### src/rtl/mod_arith_pkg.sv
// rtl/mod_arith_pkg.sv - shared modular-arithmetic constants, FSM states and iteration helper
package mod_arith_pkg;

  localparam int Q          = 8380417;
  localparam int Q_WIDTH    = 23;
  localparam int DATA_WIDTH = 48;

  typedef enum logic [1:0] {
    IDLE   = 2'd0,
    MULT   = 2'd1,
    FINISH = 2'd2
  } state_e;

  // Number of shift-add iterations needed to consume every multiplier bit.
  function automatic int iter_count(input int b_width, input int radix_bits);
    return (b_width + radix_bits - 1) / radix_bits;
  endfunction

endpackage

### src/rtl/shift_add_multiplier_pp_select.sv
// rtl/shift_add_multiplier_pp_select.sv - partial-product select for one multiplier digit
module pp_select #(
  parameter int RADIX_BITS = 2,
  parameter int WIDTH      = 48
) (
  input  logic [RADIX_BITS-1:0] d,
  input  logic [WIDTH-1:0]      a_sh,
  output logic [WIDTH-1:0]      pp
);

  logic [1:0] d_ext;

  assign d_ext = 2'(d);

  // Digit 3 is built as 2a + a so the datapath needs only shifts and one adder.
  always_comb begin
    pp = '0;
    case (d_ext)
      2'd0: pp = '0;
      2'd1: pp = a_sh;
      2'd2: pp = a_sh << 1;
      2'd3: pp = (a_sh << 1) + a_sh;
      default: pp = '0;
    endcase
  end

endmodule

### src/rtl/shift_add_multiplier.sv
// rtl/shift_add_multiplier.sv - iterative shift-add multiplier; optional SHIFT_ADD_MULT_EARLY_TERM_EN
module shift_add_multiplier
  import mod_arith_pkg::*;
#(
  parameter int A_WIDTH    = Q_WIDTH,
  parameter int B_WIDTH    = Q_WIDTH,
  parameter int PROD_WIDTH = DATA_WIDTH,
  parameter int RADIX_BITS = 2
) (
  input  logic                  clk,
  input  logic                  rst_n,
  input  logic                  start,
  input  logic [A_WIDTH-1:0]    a_in,
  input  logic [B_WIDTH-1:0]    b_in,
  output logic                  busy,
  output logic                  done,
  output logic [PROD_WIDTH-1:0] product_out
);

  localparam int N      = iter_count(B_WIDTH, RADIX_BITS);
  localparam int ITER_W = $clog2(N + 1);

  if (PROD_WIDTH < A_WIDTH + B_WIDTH + 2) begin : g_bad_width
    $error("PROD_WIDTH too narrow for operand widths");
  end
  if (RADIX_BITS < 1 || RADIX_BITS > 2) begin : g_bad_radix
    $error("RADIX_BITS must be 1 or 2");
  end

  state_e                state_q, state_d;
  logic [PROD_WIDTH-1:0] acc_q, acc_d;
  logic [PROD_WIDTH-1:0] a_sh_q, a_sh_d;
  logic [PROD_WIDTH-1:0] prod_q, prod_d;
  logic [B_WIDTH-1:0]    b_sh_q, b_sh_d;
  logic [ITER_W-1:0]     iter_q, iter_d;
  logic                  done_q, done_d;
  logic [PROD_WIDTH-1:0] pp;
  logic [B_WIDTH-1:0]    b_next;
  logic                  last_iter;

  pp_select #(
    .RADIX_BITS(RADIX_BITS),
    .WIDTH     (PROD_WIDTH)
  ) u_pp_select (
    .d   (b_sh_q[RADIX_BITS-1:0]),
    .a_sh(a_sh_q),
    .pp  (pp)
  );

  assign b_next = b_sh_q >> RADIX_BITS;

`ifdef SHIFT_ADD_MULT_EARLY_TERM_EN
  // Stop as soon as no set multiplier bits remain; the product is already complete.
  assign last_iter = (iter_q == ITER_W'(N - 1)) || (b_next == '0);
`else
  assign last_iter = (iter_q == ITER_W'(N - 1));
`endif

  always_comb begin
    state_d = state_q;
    acc_d   = acc_q;
    a_sh_d  = a_sh_q;
    b_sh_d  = b_sh_q;
    iter_d  = iter_q;
    prod_d  = prod_q;
    done_d  = done_q;
    case (state_q)
      IDLE: begin
        done_d = 1'b0;
        if (start) begin
          a_sh_d  = PROD_WIDTH'(a_in);
          b_sh_d  = b_in;
          acc_d   = '0;
          iter_d  = '0;
          state_d = MULT;
        end
      end
      MULT: begin
        acc_d  = acc_q + pp;
        a_sh_d = a_sh_q << RADIX_BITS;
        b_sh_d = b_next;
        iter_d = iter_q + ITER_W'(1);
        if (last_iter) begin
          state_d = FINISH;
        end
      end
      FINISH: begin
        prod_d  = acc_q;
        done_d  = 1'b1;
        state_d = IDLE;
      end
      default: begin
        state_d = IDLE;
      end
    endcase
  end

  always_ff @(posedge clk) begin
    if (!rst_n) begin
      state_q <= IDLE;
      acc_q   <= '0;
      a_sh_q  <= '0;
      b_sh_q  <= '0;
      iter_q  <= '0;
      prod_q  <= '0;
      done_q  <= 1'b0;
    end else begin
      state_q <= state_d;
      acc_q   <= acc_d;
      a_sh_q  <= a_sh_d;
      b_sh_q  <= b_sh_d;
      iter_q  <= iter_d;
      prod_q  <= prod_d;
      done_q  <= done_d;
    end
  end

  assign busy        = (state_q != IDLE);
  assign done        = done_q;
  assign product_out = prod_q;

endmodule

### config.mk
export PLATFORM = ihp-sg13g2
export DESIGN_NAME = shift_add_multiplier
export DESIGN_NICKNAME = d
export VERILOG_FILES = /design/src/rtl/mod_arith_pkg.sv /design/src/rtl/shift_add_multiplier_pp_select.sv /design/src/rtl/shift_add_multiplier.sv
export SDC_FILE = /design/constraint.sdc
export NUM_CORES = 1
export LEC_CHECK = 0
export BUFFER_PORTS_ARGS = -buffer_cell sg13g2_buf_2
export CORE_ASPECT_RATIO = 1.75
export CORE_MARGIN = 22
export CORE_UTILIZATION = 61
export CTS_CLUSTER_DIAMETER = 200
export DETAILED_ROUTE_END_ITERATION = 16
export MAX_ROUTING_LAYER = Metal4
export PLACE_DENSITY = 0.8
export SETUP_SLACK_MARGIN = 0.02
export SYNTH_ARGS = -nofsm -noshare
export SYNTH_HDL_FRONTEND = slang
export SYNTH_SLANG_ARGS = --single-unit
### constraint.sdc
create_clock -name clk -period 8 [get_ports clk]
set_clock_uncertainty 0.05 [all_clocks]
set_input_delay 1.6 -clock clk [delete_from_list [all_inputs] [get_ports clk]]
set_output_delay 1.6 -clock clk [all_outputs]
set_load 0.005 [all_outputs]
# Word-level counts from Yosys, hierarchy flattened
# Index checks and enable logic that the tools add are counted.
word_totals:
  inputBits: 49
  wordCells: 38
  out_inout_bits: 50
  ff_bits: 174
classes:
  n_eq_ne: 8
  n_addsub: 3
  mux: 13
  n_reduce_logical: 7
ops:
  columns: ["cell", "n"]
  rows:
  - ["case mux 48 bit (2 select lines)", 2]
  - ["case mux 48 bit (4 select lines)", 1]
  - ["adder 48 bit", 2]
  - ["2-to-1 mux 48 bit", 2]
  - ["case mux 23 bit (2 select lines)", 1]
  - ["2-to-1 mux 23 bit", 1]
  - ["case mux 4 bit (2 select lines)", 1]
  - ["== test 2 bit (second input constant)", 3]
  - ["nonzero test 2 bit", 3]
  - ["adder 4 x 1 -> 4 bit (second input constant)", 1]
  - ["== test 2 x 1 -> 1 bit (second input constant)", 2]
  - ["== test 4 bit (second input constant)", 1]
  - ["zero test 2 bit", 2]
  - ["2-to-1 mux 2 bit", 2]
  - ["2-to-1 mux 4 bit", 1]
  - ["inequality test 2 bit (second input constant)", 2]
  - ["case mux 2 bit (2 select lines)", 1]
  - ["AND reduction 2 bit", 2]
  - ["case mux 1 bit (2 select lines)", 1]

# Depth between registers and ports, before layout
# Gate-level depths: netlist of run 1.
logic_depth:
  depth_word: 4
  ltp_mapped: 31
  mapped_depth_nobuf: 21

# Hierarchy
# Synthesis of run 1 repeated with hierarchy kept, for this count alone.
hier_totals:
  cells_unflattened: 2304
  hier_area_um2: 28176.6
modules_own_cells:
  columns: ["module", "n_inst", "cells_each", "area_per_inst_um2", "seq_area_each_um2"]
  rows:
  - ["shift_add_multiplier", 1, 1358, 19411.6, 8524.1]
  - ["pp_select", 1, 946, 8765.0, 0.0]

# Least setup slack after synthesis of run 1
# Ideal clock, no wire load.
synth_path:
  kind: "register -> register"
  startpoint: "reg a_sh_q[4]"
  endpoint: "reg acc_q[47]"
  setup_ns: 0.125
  period_less_slack_ns: 3.512
  stages_incl_launch_ff: 32
  required_time_ns: 7.825
  setup_slack_ns: 4.488
  t_arrival_ns: 3.338
  path_buffers: 10
  path_cell_list: "dfrbpq_1 > buf_8 > a22oi_1 > o21ai_1 > buf_8 > or3_2 > buf_4 > a221oi_1 > buf_4 > a21o_2 > buf_8 > a21o_1 > buf_4 > a221oi_1 > buf_2 > o21ai_1 > a221oi_1 > or2_1 > buf_8 > mux2_1 > a22oi_1 > o21ai_1 > or2_1 > buf_2 > nand3_1 > a21o_1 > buf_8 > nand3_1 > nand4_1 > mux2_1 > a221oi_1 > o21ai_1"
synth_via:
  elab_chain_cells: 4
synth_rtl:
  columns: ["item", "line", "rtl"]
  rows:
  - ["start: declaration", "shift_add_multiplier.sv:32", "logic [PROD_WIDTH-1:0] a_sh_q, a_sh_d;"]
  - ["start signal: assignment", "shift_add_multiplier.sv:110", "a_sh_q <= a_sh_d;"]
  - ["adder 48 bit", "shift_add_multiplier_pp_select.sv:22", "2'd3: pp = (a_sh << 1) + a_sh;"]
  - ["case mux 48 bit (4 select lines) *", "shift_add_multiplier_pp_select.sv:18", "case (d_ext)"]
  - ["adder 48 bit *", "shift_add_multiplier.sv:79", "acc_d = acc_q + pp;"]
  - ["case mux 48 bit (2 select lines) *", "shift_add_multiplier.sv:67", "case (state_q)"]
  - ["end signal: assignment", "shift_add_multiplier.sv:101", "acc_q <= '0;"]
  - ["end signal: assignment", "shift_add_multiplier.sv:109", "acc_q <= acc_d;"]
  - ["end: declaration", "shift_add_multiplier.sv:31", "logic [PROD_WIDTH-1:0] acc_q, acc_d;"]
# Mark *: on every way between the ends. The rest lies on a longest branch, timed or not.
# A chain may end at the register's enable or synchronous reset.

# Final worst setup path of run 1
layout_path:
  startpoint: "reg a_sh_q[2]"
  endpoint: "reg acc_q[47]"
# The elaborated chain is that of the path after synthesis.

==> results of run 1 <==
[routing by layer]
layer   vias to the layer above  global-route usage (%)  wire, um
Metal5                        -                       -         0
Metal4                        0                    2.92     11200
Metal3                     1513                    14.8     24500
Metal2                     8636                    37.6     37800
Metal1                     9147                       -         -
[worst min-delay path, cell delays in order (launching register included)]
cell      delay (ns)
dfrbpq_1        0.17
nand2_1         0.03
a21oi_1         0.05
[cell usage after synthesis (2+ instances only)]
cell and number:
and4_1 13, a21o_1 64, inv_1 111, nor2_1 288, inv_4 2, nor3_1 78
nand2b_1 39, or2_1 34, a21o_2 2, buf_4 35, dfrbpq_1 174, nor2_2 4
buf_1 241, or4_1 6, a22oi_1 123, nand3_1 113, a221oi_1 58, buf_8 17
and3_1 17, nor2b_1 24, xnor2_1 34, buf_2 59, a21oi_1 247, o21ai_1 218
nor4_1 20, xor2_1 12, and2_1 60, inv_2 9, buf_16 3, a21oi_2 8
nand2_2 2, or3_1 18, nand4_1 56, nor3_2 5, nand3b_1 32, mux2_1 45
nor4_2 2, nand2_1 272
[state kept, by name, summed over array words and instances (netlist names)]
| name | flops |
|---|---|
| state_q | 2 |
| b_sh_q | 23 |
| product_out | 48 |
| a_sh_q | 48 |
| iter_q | 4 |
| acc_q | 48 |
| done | 1 |
[layout make-up]
type / count / area [um2]
clock buffer: 49 / 2220
clock inverter: 14 / 76.2
fill: 2607 / 16300
inverter: 122 / 691
multi-input combinational: 1896 / 18200
sequential: 174 / 8520
tie: 174 / 1260
timing repair buffer: 343 / 2670
[power by group through the flow]
stage               sequential [mW]  combinational, mW  clock, mW
floorplan                      1.22              0.180          0
global placement               1.22              0.212          0
detailed placement             1.22              0.216          0
CTS                            1.22              0.218       1.26
global route                   1.22              0.247       1.30
finish                         1.22              0.225       1.25
[worst max-delay path by stage]
stage                   start   endpoint  slack [ns]
floorplan           a_sh_q[4]  acc_q[47]        4.49
global placement    b_sh_q[1]  acc_q[47]        3.56
detailed placement  a_sh_q[2]  acc_q[47]        3.38
CTS                 a_sh_q[2]  acc_q[47]        3.26
global route        a_sh_q[2]  acc_q[44]        2.83
finish              a_sh_q[2]  acc_q[47]        3.17
[cells by family (layout without fill, tap and decap cells)]
kind of cell / Yosys count / count (layout) / share of synthesized area, %
flip-flops: 174 / 174 / 27.7
AO/OA/AOI/OAI: 720 / 720 / 23.9
buffers and inverters: 477 / 528 / 13.1
other: 1 / 174 / 0.0236
XOR/XNOR: 46 / 46 / 2.17
AND/OR/NAND/NOR: 1085 / 1085 / 30.5
multiplexers: 45 / 45 / 2.65
[placed cells by master, fill, tap and decap left out, types with 58 or more instances in the layout]
master / instances
a21o_1: 64
a21oi_1: 247
a221oi_1: 58
a22oi_1: 123
and2_1: 60
buf_1: 245
buf_2: 98
dfrbpq_1: 174
inv_1: 125
nand2_1: 272
nand3_1: 113
nor2_1: 288
nor3_1: 78
o21ai_1: 218
tiehi: 174
==> impl_metrics.ini, run 1 <==
[status]
status = complete, but fails checks
violations = fanout limit

[place]
placement.io_buffers = 98
postPlaceCellArea_um2 = 31400
dp_cells = 2709
place_congestion = 0.705
dp_hpwl_um = 58700
post-place-ws_ns = 3.38

[logic_synthesis]
synth_top_area_share_pct = 27.7
syn-instance-count = 2548
syn_avg_cell_area_um2 = 12.1
ys_ff_latch = 174
synth_warnings = 1
synth_flop_cell = dfrbpq_1
synth.distinct_cells = 41
synth_seq_area_share_pct = 27.7
synth_area_leaders = dfrbpq_1 (28%), a21oi_1 (7.3%), nor2_1 (6.8%), o21ai_1 (6.4%), nand2_1 (6.4%)
netlist_area_um2 = 30800
synth_area_leader_cell = dfrbpq_1

[sta]
drv_fanout = 1
rsz0062_at_grt = no
timing.slew.headroom_pct = 76.0
maxSlewViolCount = 0
worstMarginPinSlew_ns = 0.603
setup_tns_ns = 0
setup_violations = 0
fin_ws_ns = 3.17
hold_viol = 0
min_period_ns = 4.83
whs_ns = 0.247
fmax_mhz = 207
fin_crit_sh_pct = 60.4

[clock_network]
clk_latency_ns = 0.30
root_buffer = buf_16
postCtsSetupBuffers = 0
cts_buffers = 49
holdBufCountCts = 0
clk_pin_slew_ns = 0.02
post_cts_resized = 0
cts_num_sinks = 174
htree_levels = 5
cts_buffer_depth = 3
tritoncts = built

[drt]
drt.antenna.violating_nets = 0
drt_iter0_markers = 1974
detail_route.wl_per_cell_um = 26.5
routed_wl_um = 73400
vias = 19300
drc = 0
vias_per_cell = 6.96
first_pass_iters = 7

[floorplanning]
core_area_um2 = 50000
floorplan.io_pins = 99
start_util_pct = 61.6
die_y_um = 341
nWellTaps = 0
die-area_um2 = 73000
die_w_um = 214
fp-row-count = 78

[pwr]
p_switching_uw = 527
power.share.sequential_pct = 45.2
power_leakage_nw = 1190
ir_drop_v = 0.00495
swShare_pct = 19.6
powerDensity_nw_per_um2 = 79.9
p_total_mw = 2.69
internal_power_mw = 2.16
p_clk_share_pct = 46.4
pwr-share-comb_pct = 8.3

[worst_setup_path]
crit_top_cell = nand4_1
cp_max_fo = 8
cp_slowest_stage_delay_ns = 0.32
path_class = reg -> reg
crit_chain = buf_1 -> a22oi_1 -> o21ai_1 -> nand2b_2 -> buf_1 -> a21o_1 -> nand4_1 -> nand3_1 -> nand4_1 -> and4_1 -> o21ai_1 -> nand3_1 -> xnor2_1 -> nor4_2 -> nand4_1 -> nand3_1 -> nand4_1 -> a21o_1 -> nand3_1 -> nand4_1 -> mux2_1 -> a221oi_1 -> o21ai_1
r2r_start = a_sh_q[2]
endpoint_kind = flip-flop
path_depth = 23
cp_top_family = simple AND/OR/NAND/NOR gates
rrSetupSlack_ns = 3.17
path_buf_inv = 2
worstSetupStartpointType = flip-flop
cp.arrival_ns = 4.94
cpMaxStageDelayCell = o21ai_1
reg2reg_depth = 23
critPathRequiredTime_ns = 8.12
r2r_end = acc_q[47]

[min_path]
whs_endpoint = product_out[15]
min_path_type = reg -> reg
hold-path-cell-count = 2
min_from = product_out[15]

[cells_and_area]
nets = 2809
fin_cells = 2772
final_area_um2 = 33700
drive_above_1_share_pct = 6.60
utilization_pct = 67.4
diodes = 0
areaGrowthSynthToFinish_pct = 9.39

[global_route]
global_route.usage.total_pct = 18.1
grt_overflow_total = 0
grt_pass1_wl_um = 114000
grt_pass1_vias = 17100
antenna_found_initial = 0
grt_max_degree = 17

[run]
max-cap-violations = 0
No activity file was read; power rests on OpenSTA's default activity.
==> run 2: changes to the inputs <==
- ABC_AREA: not set -> 1
- PLACE_DENSITY: 0.8 -> 0.82
- clock period: 8 -> 4.8 ns (I/O delays scaled with it)
==> impl_metrics.ini, run 2 <==
[logic_synthesis]
synth_warnings = 1
synth_seq_area_share_pct = 38.0
synth_area_leaders = dfrbpq_1 (38%), a21oi_1 (11%), o21ai_1 (8.0%), nand2_1 (7.7%), nand3_1 (4.2%)
syn_avg_cell_area_um2 = 12.9
synth.distinct_cells = 33
synth_top_area_share_pct = 38.0
synth.most_common_cell = a21oi_1
ys_ff_latch = 174
syn-instance-count = 1747
synth_commonest_cells = a21oi_1 (265), nand2_1 (237), o21ai_1 (197)
netlist_area_um2 = 22500
synth_area_leader_cell = dfrbpq_1
synth_flop_cell = dfrbpq_1

[global_route]
global_route.usage.total_pct = 15.2
grt_use_metal4_pct = 0.950
grt_overflow_total = 0
grt_pass1_wl_um = 74200
grt_pass1_vias = 11800
grt-busiest-layer = Metal2
grtUsagemetal2_pct = 31.6
antenna_found_initial = 0
grt_max_degree = 17
use_metal3_pct = 13.6

[drt]
vias = 12700
drc = 0
drt_iter0_markers = 831
routed_wl_um = 46300
vias_per_cell = 6.06
drt.antenna.violating_nets = 0
detail_route.wl_per_cell_um = 22.1
first_pass_iters = 5

[floorplanning]
nWellTaps = 0
start_util_pct = 62.1
fp-row-count = 66
die_y_um = 298
core_area_um2 = 36200
die-area_um2 = 56300
die_w_um = 189
floorplan.io_pins = 99

[sta]
fin_crit_sh_pct = 90.3
hold_viol = 0
fin_ws_ns = 0.464
setup_tns_ns = 0
drv_fanout = 1
maxSlewViolCount = 0
worstMarginPinSlew_ns = 0.403
timing.slew.headroom_pct = 83.9
setup_violations = 0
rsz0062_at_grt = no
fmax_mhz = 231
min_period_ns = 4.34

[worst_setup_path]
cp.arrival_ns = 4.54
reg2reg_depth = 44
rrSetupSlack_ns = 0.46
crit_top_cell = nand2_2
worstSetupStartpointType = flip-flop
cp_top_family = simple AND/OR/NAND/NOR gates
critPathRequiredTime_ns = 5.01
cpMaxStageDelayCell = xnor2_1
endpoint_kind = flip-flop
path_buf_inv = 5
r2r_start = a_sh_q[2]
r2r_end = acc_q[47]
path_depth = 44
cp_slowest_stage_delay_ns = 0.26
path_class = reg -> reg
cp_max_fo = 7

[cells_and_area]
diodes = 0
drive_above_1_share_pct = 10.3
final_common_cell = a21oi_1
nets = 2130
final_cell_mix = a21oi_1 (264), nand2_1 (237), o21ai_1 (197)
final_area_um2 = 25900
areaGrowthSynthToFinish_pct = 15.3

[place]
postPlaceCellArea_um2 = 24300
placement.io_buffers = 98
dp_hpwl_um = 36700
place_congestion = 0.647
post-place-ws_ns = 0.589

[clock_network]
tritoncts = built
cts_num_sinks = 174
htree_levels = 5
root_buffer = buf_8
clk_pin_slew_ns = 0.03
cts_buffer_depth = 3
cts_buffers = 49
clk_latency_ns = 0.38

[pwr]
ir_drop_v = 0.00531
powerDensity_nw_per_um2 = 149
power_leakage_nw = 771

[min_path]
hold-path-cell-count = 1
min_path_type = reg -> reg
whs_endpoint = iter_q[3]
min_from = iter_q[3]

[run]
max-cap-violations = 0

[status]
violations = fanout limit
status = complete, but fails checks
## run 2: changes by cell type after synthesis, moves of 35 or more
cell      previous run  this run
a21o_1              64        12
a221oi_1            58         3
a22oi_1            123        77
and2_1              60         9
buf_1              241        96
buf_2               59         0
inv_1              111       168
mux2_1              45         0
nand2_1            272       237
nand2_2              2        43
nand4_1             56         4
nor2_1             288       122
nor3_1              78         5
## run 2: metrics by stage
step | hold slack (ns) | std cells | total power, mW | util (%)
6_report | 0.243 | 2093 | 3.85 | 71.6
5_1_grt | 0.265 | 2093 | 3.96 | 71.6
4_1_cts | 0.245 | 2090 | 3.85 | 71.5
3_5_place_dp | 0.238 | 2027 | 2.36 | 67.2
3_3_place_gp | 0.225 | 2027 | 2.35 | 67.2
2_1_floorplan | 0.213 | 1920 | 2.29 | -
## run 2: report_power, final
part	internal, mW	switching (mW)	total (mW)
sequential	2.01	0.0272	2.04
combinational	0.104	0.213	0.317
clock	0.998	0.493	1.49
total	3.11	0.733	3.85
## run 2: repair_timing
item,in CTS,in global routing
endpoints found under the setup margin,0,2
hold buffers,0,0
gates resized for setup,0,4
hold endpoints to repair,0,0
setup buffers,0,3
## run 2: how the worst max path moves through the flow
stage	from	to	slack, ns
2_1_floorplan	a_sh_q[3]	acc_q[47]	1.30
3_3_place_gp	a_sh_q[2]	acc_q[47]	0.73
3_5_place_dp	a_sh_q[3]	acc_q[47]	0.59
4_1_cts	b_sh_q[0]	acc_q[46]	0.56
5_1_grt	a_sh_q[2]	acc_q[46]	0.02
6_report	a_sh_q[2]	acc_q[47]	0.46
## run 2: routing by layer
metal	vias to the layer above	wire length [um]
Metal4	0	4240
Metal1	6437	-
Metal2	5647	25500
Metal3	590	16500
Metal5	-	0
## run 2: worst reg2reg max path: cells and delay by family, from the launching register on
family          cells  stage delay (ns)
xor+xnor            2             0.42
compound gates      5             0.83
buf+inv             5             0.40
flops               1             0.20
simple gates       32             2.31
## run 2: layout make-up
cell class | instances | area, um2
inverter | 176 | 974
clock inverter | 14 | 76.2
tie | 174 | 1260
sequential | 174 | 8520
multi-input combinational | 1270 | 11700
clock buffer | 49 | 1500
timing repair buffer | 236 | 1890
fill | 1826 | 10300
## run 2: cells by family (layout without fill, tap and decap cells)
family	Yosys count	in the layout	share of synthesized area (%)
compound gates	557	557	23.4
xor+xnor	74	74	4.78
buf+inv	302	475	10.1
flops	174	174	38.0
other cells	1	174	0.0323
simple gates	639	639	23.7
==> run 3: changes to the inputs <==
- CORE_UTILIZATION: 61 -> 43
- PLACE_DENSITY: 0.82 -> not set
==> impl_metrics.ini, run 3 (same netlist as run 2, synthesis figures left out) <==
[clock_network]
cts_buffer_depth = 3
htree_levels = 5
cts_num_sinks = 174
clk_pin_slew_ns = 0.03
root_buffer = buf_16
holdBufCountCts = 0
clk_latency_ns = 0.31
tritoncts = built
cts_buffers = 49

[sta]
drv_fanout = 1
rsz0062_at_grt = no
worstMarginPinSlew_ns = 0.507
fmax_mhz = 234
maxSlewViolCount = 0
timing.slew.headroom_pct = 79.8
hold_viol = 0
fin_crit_sh_pct = 88.9
setup_violations = 0
setup_tns_ns = 0
min_period_ns = 4.27

[cells_and_area]
drive_above_1_share_pct = 10.2
areaGrowthSynthToFinish_pct = 18.7
diodes = 0
fill_cells = 3093
final_cell_mix = a21oi_1 (265), nand2_1 (237), o21ai_1 (197)
final_common_cell = a21oi_1
nets = 2135

[global_route]
grt_max_degree = 17
grt_overflow_total = 0
grt_pass1_wl_um = 76900
antenna_found_initial = 0
global_route.usage.total_pct = 12.0
grt_pass1_vias = 11800

[pwr]
ir_drop_v = 0.00434
power_leakage_nw = 1670
p_total_mw = 4.43
powerDensity_nw_per_um2 = 166

[place]
dp_hpwl_um = 39200
placement.io_buffers = 98
place_congestion = 0.652

[drt]
first_pass_iters = 5
routed_wl_um = 49000
vias = 12400
detail_route.wl_per_cell_um = 23.4
vias_per_cell = 5.91
drt_iter0_markers = 690
drc = 0
drt.antenna.violating_nets = 0

[min_path]
min_path_type = reg -> reg
hold-path-cell-count = 1
min_from = iter_q[3]
whs_endpoint = iter_q[3]

[floorplanning]
nWellTaps = 0
fp-row-count = 79
die_w_um = 217
floorplan.io_pins = 99
die_y_um = 346
core_area_um2 = 51500
die-area_um2 = 75100
start_util_pct = 43.7

[worst_setup_path]
endpoint_kind = flip-flop
worstSetupStartpointType = flip-flop
reg2reg_depth = 43
path_class = reg -> reg
critPathRequiredTime_ns = 4.93
rrSetupSlack_ns = 0.53
r2r_end = acc_q[47]
cp.arrival_ns = 4.40
cp_slowest_stage_delay_ns = 0.21
cpMaxStageDelayCell = dfrbpq_1
cp_max_fo = 7
crit_top_cell = nand2_2
r2r_start = a_sh_q[3]

[run]
max-cap-violations = 0

[status]
status = complete, but fails checks
violations = fanout limit
[run 3: changes by cell type in the layout (fill, tap and decap cells not counted), sizes merged]
cell	previous run	this run
buf	285	290
[run 3: what timing repair did]
action	in CTS	in global routing
resized for setup	0	2
setup buffers	0	4
endpoints found under the setup margin	0	4
[run 3: worst max path at each step]
stage,startpoint,cells past startpoint,end,slack (ns)
after global placement,a_sh_q[2],42,acc_q[47],0.59
final,a_sh_q[3],43,acc_q[47],0.53
after floorplan,a_sh_q[3],43,acc_q[47],1.30
after detailed placement,a_sh_q[2],42,acc_q[47],0.48
after CTS,a_sh_q[2],42,acc_q[47],0.48
after global routing,b_sh_q[1],48,acc_q[46],0.04
[run 3: per-layer routing]
layer   global-route usage, %  wire length [um]  vias up
Metal1                      -                 -     6463
Metal2                   24.9             28800     5618
Metal3                   11.0             17700      317
Metal4                  0.432              2470        0
Metal5                      -                 0        -
[run 3: final cells by class]
type                    count  area (um2)  area share [%]
multi-input cells        1270       11700            43.8
tie cells                 174        1260            4.74
inverters                 176         973            3.65
clock buffers              49        2220            8.34
clock inverters            14        76.2           0.286
repair buffers            241        1940            7.26
flip-flops and latches    174        8520            32.0
[run 3: stage by stage]
stage                     utilization (%)  instances  hold WS, ns  setup WS, ns  area [um2]
after floorplan                         -       1920        0.213          1.30       23700
after global placement               47.3       2031        0.227         0.588       24300
after detailed placement             47.3       2031        0.241         0.478       24300
after CTS                            51.7       2094        0.247         0.480       26600
after global routing                 51.8       2098        0.269        0.0438       26700
final                                51.8       2098        0.248         0.532       26700
[run 3: worst max-delay path: cells and delay by family (launching register included)]
kind                   cells  cell delay [ns]
flip-flops                 1             0.21
AND/OR/NAND/NOR           34             2.86
XOR/XNOR                   1             0.15
AO/OA/AOI/OAI              6             0.61
buffers and inverters      2             0.27
[run 3: power breakdown]
group	switching [mW]	internal, mW
Combinational	0.215	0.104
Clock	0.582	1.49
Sequential	0.0277	2.02
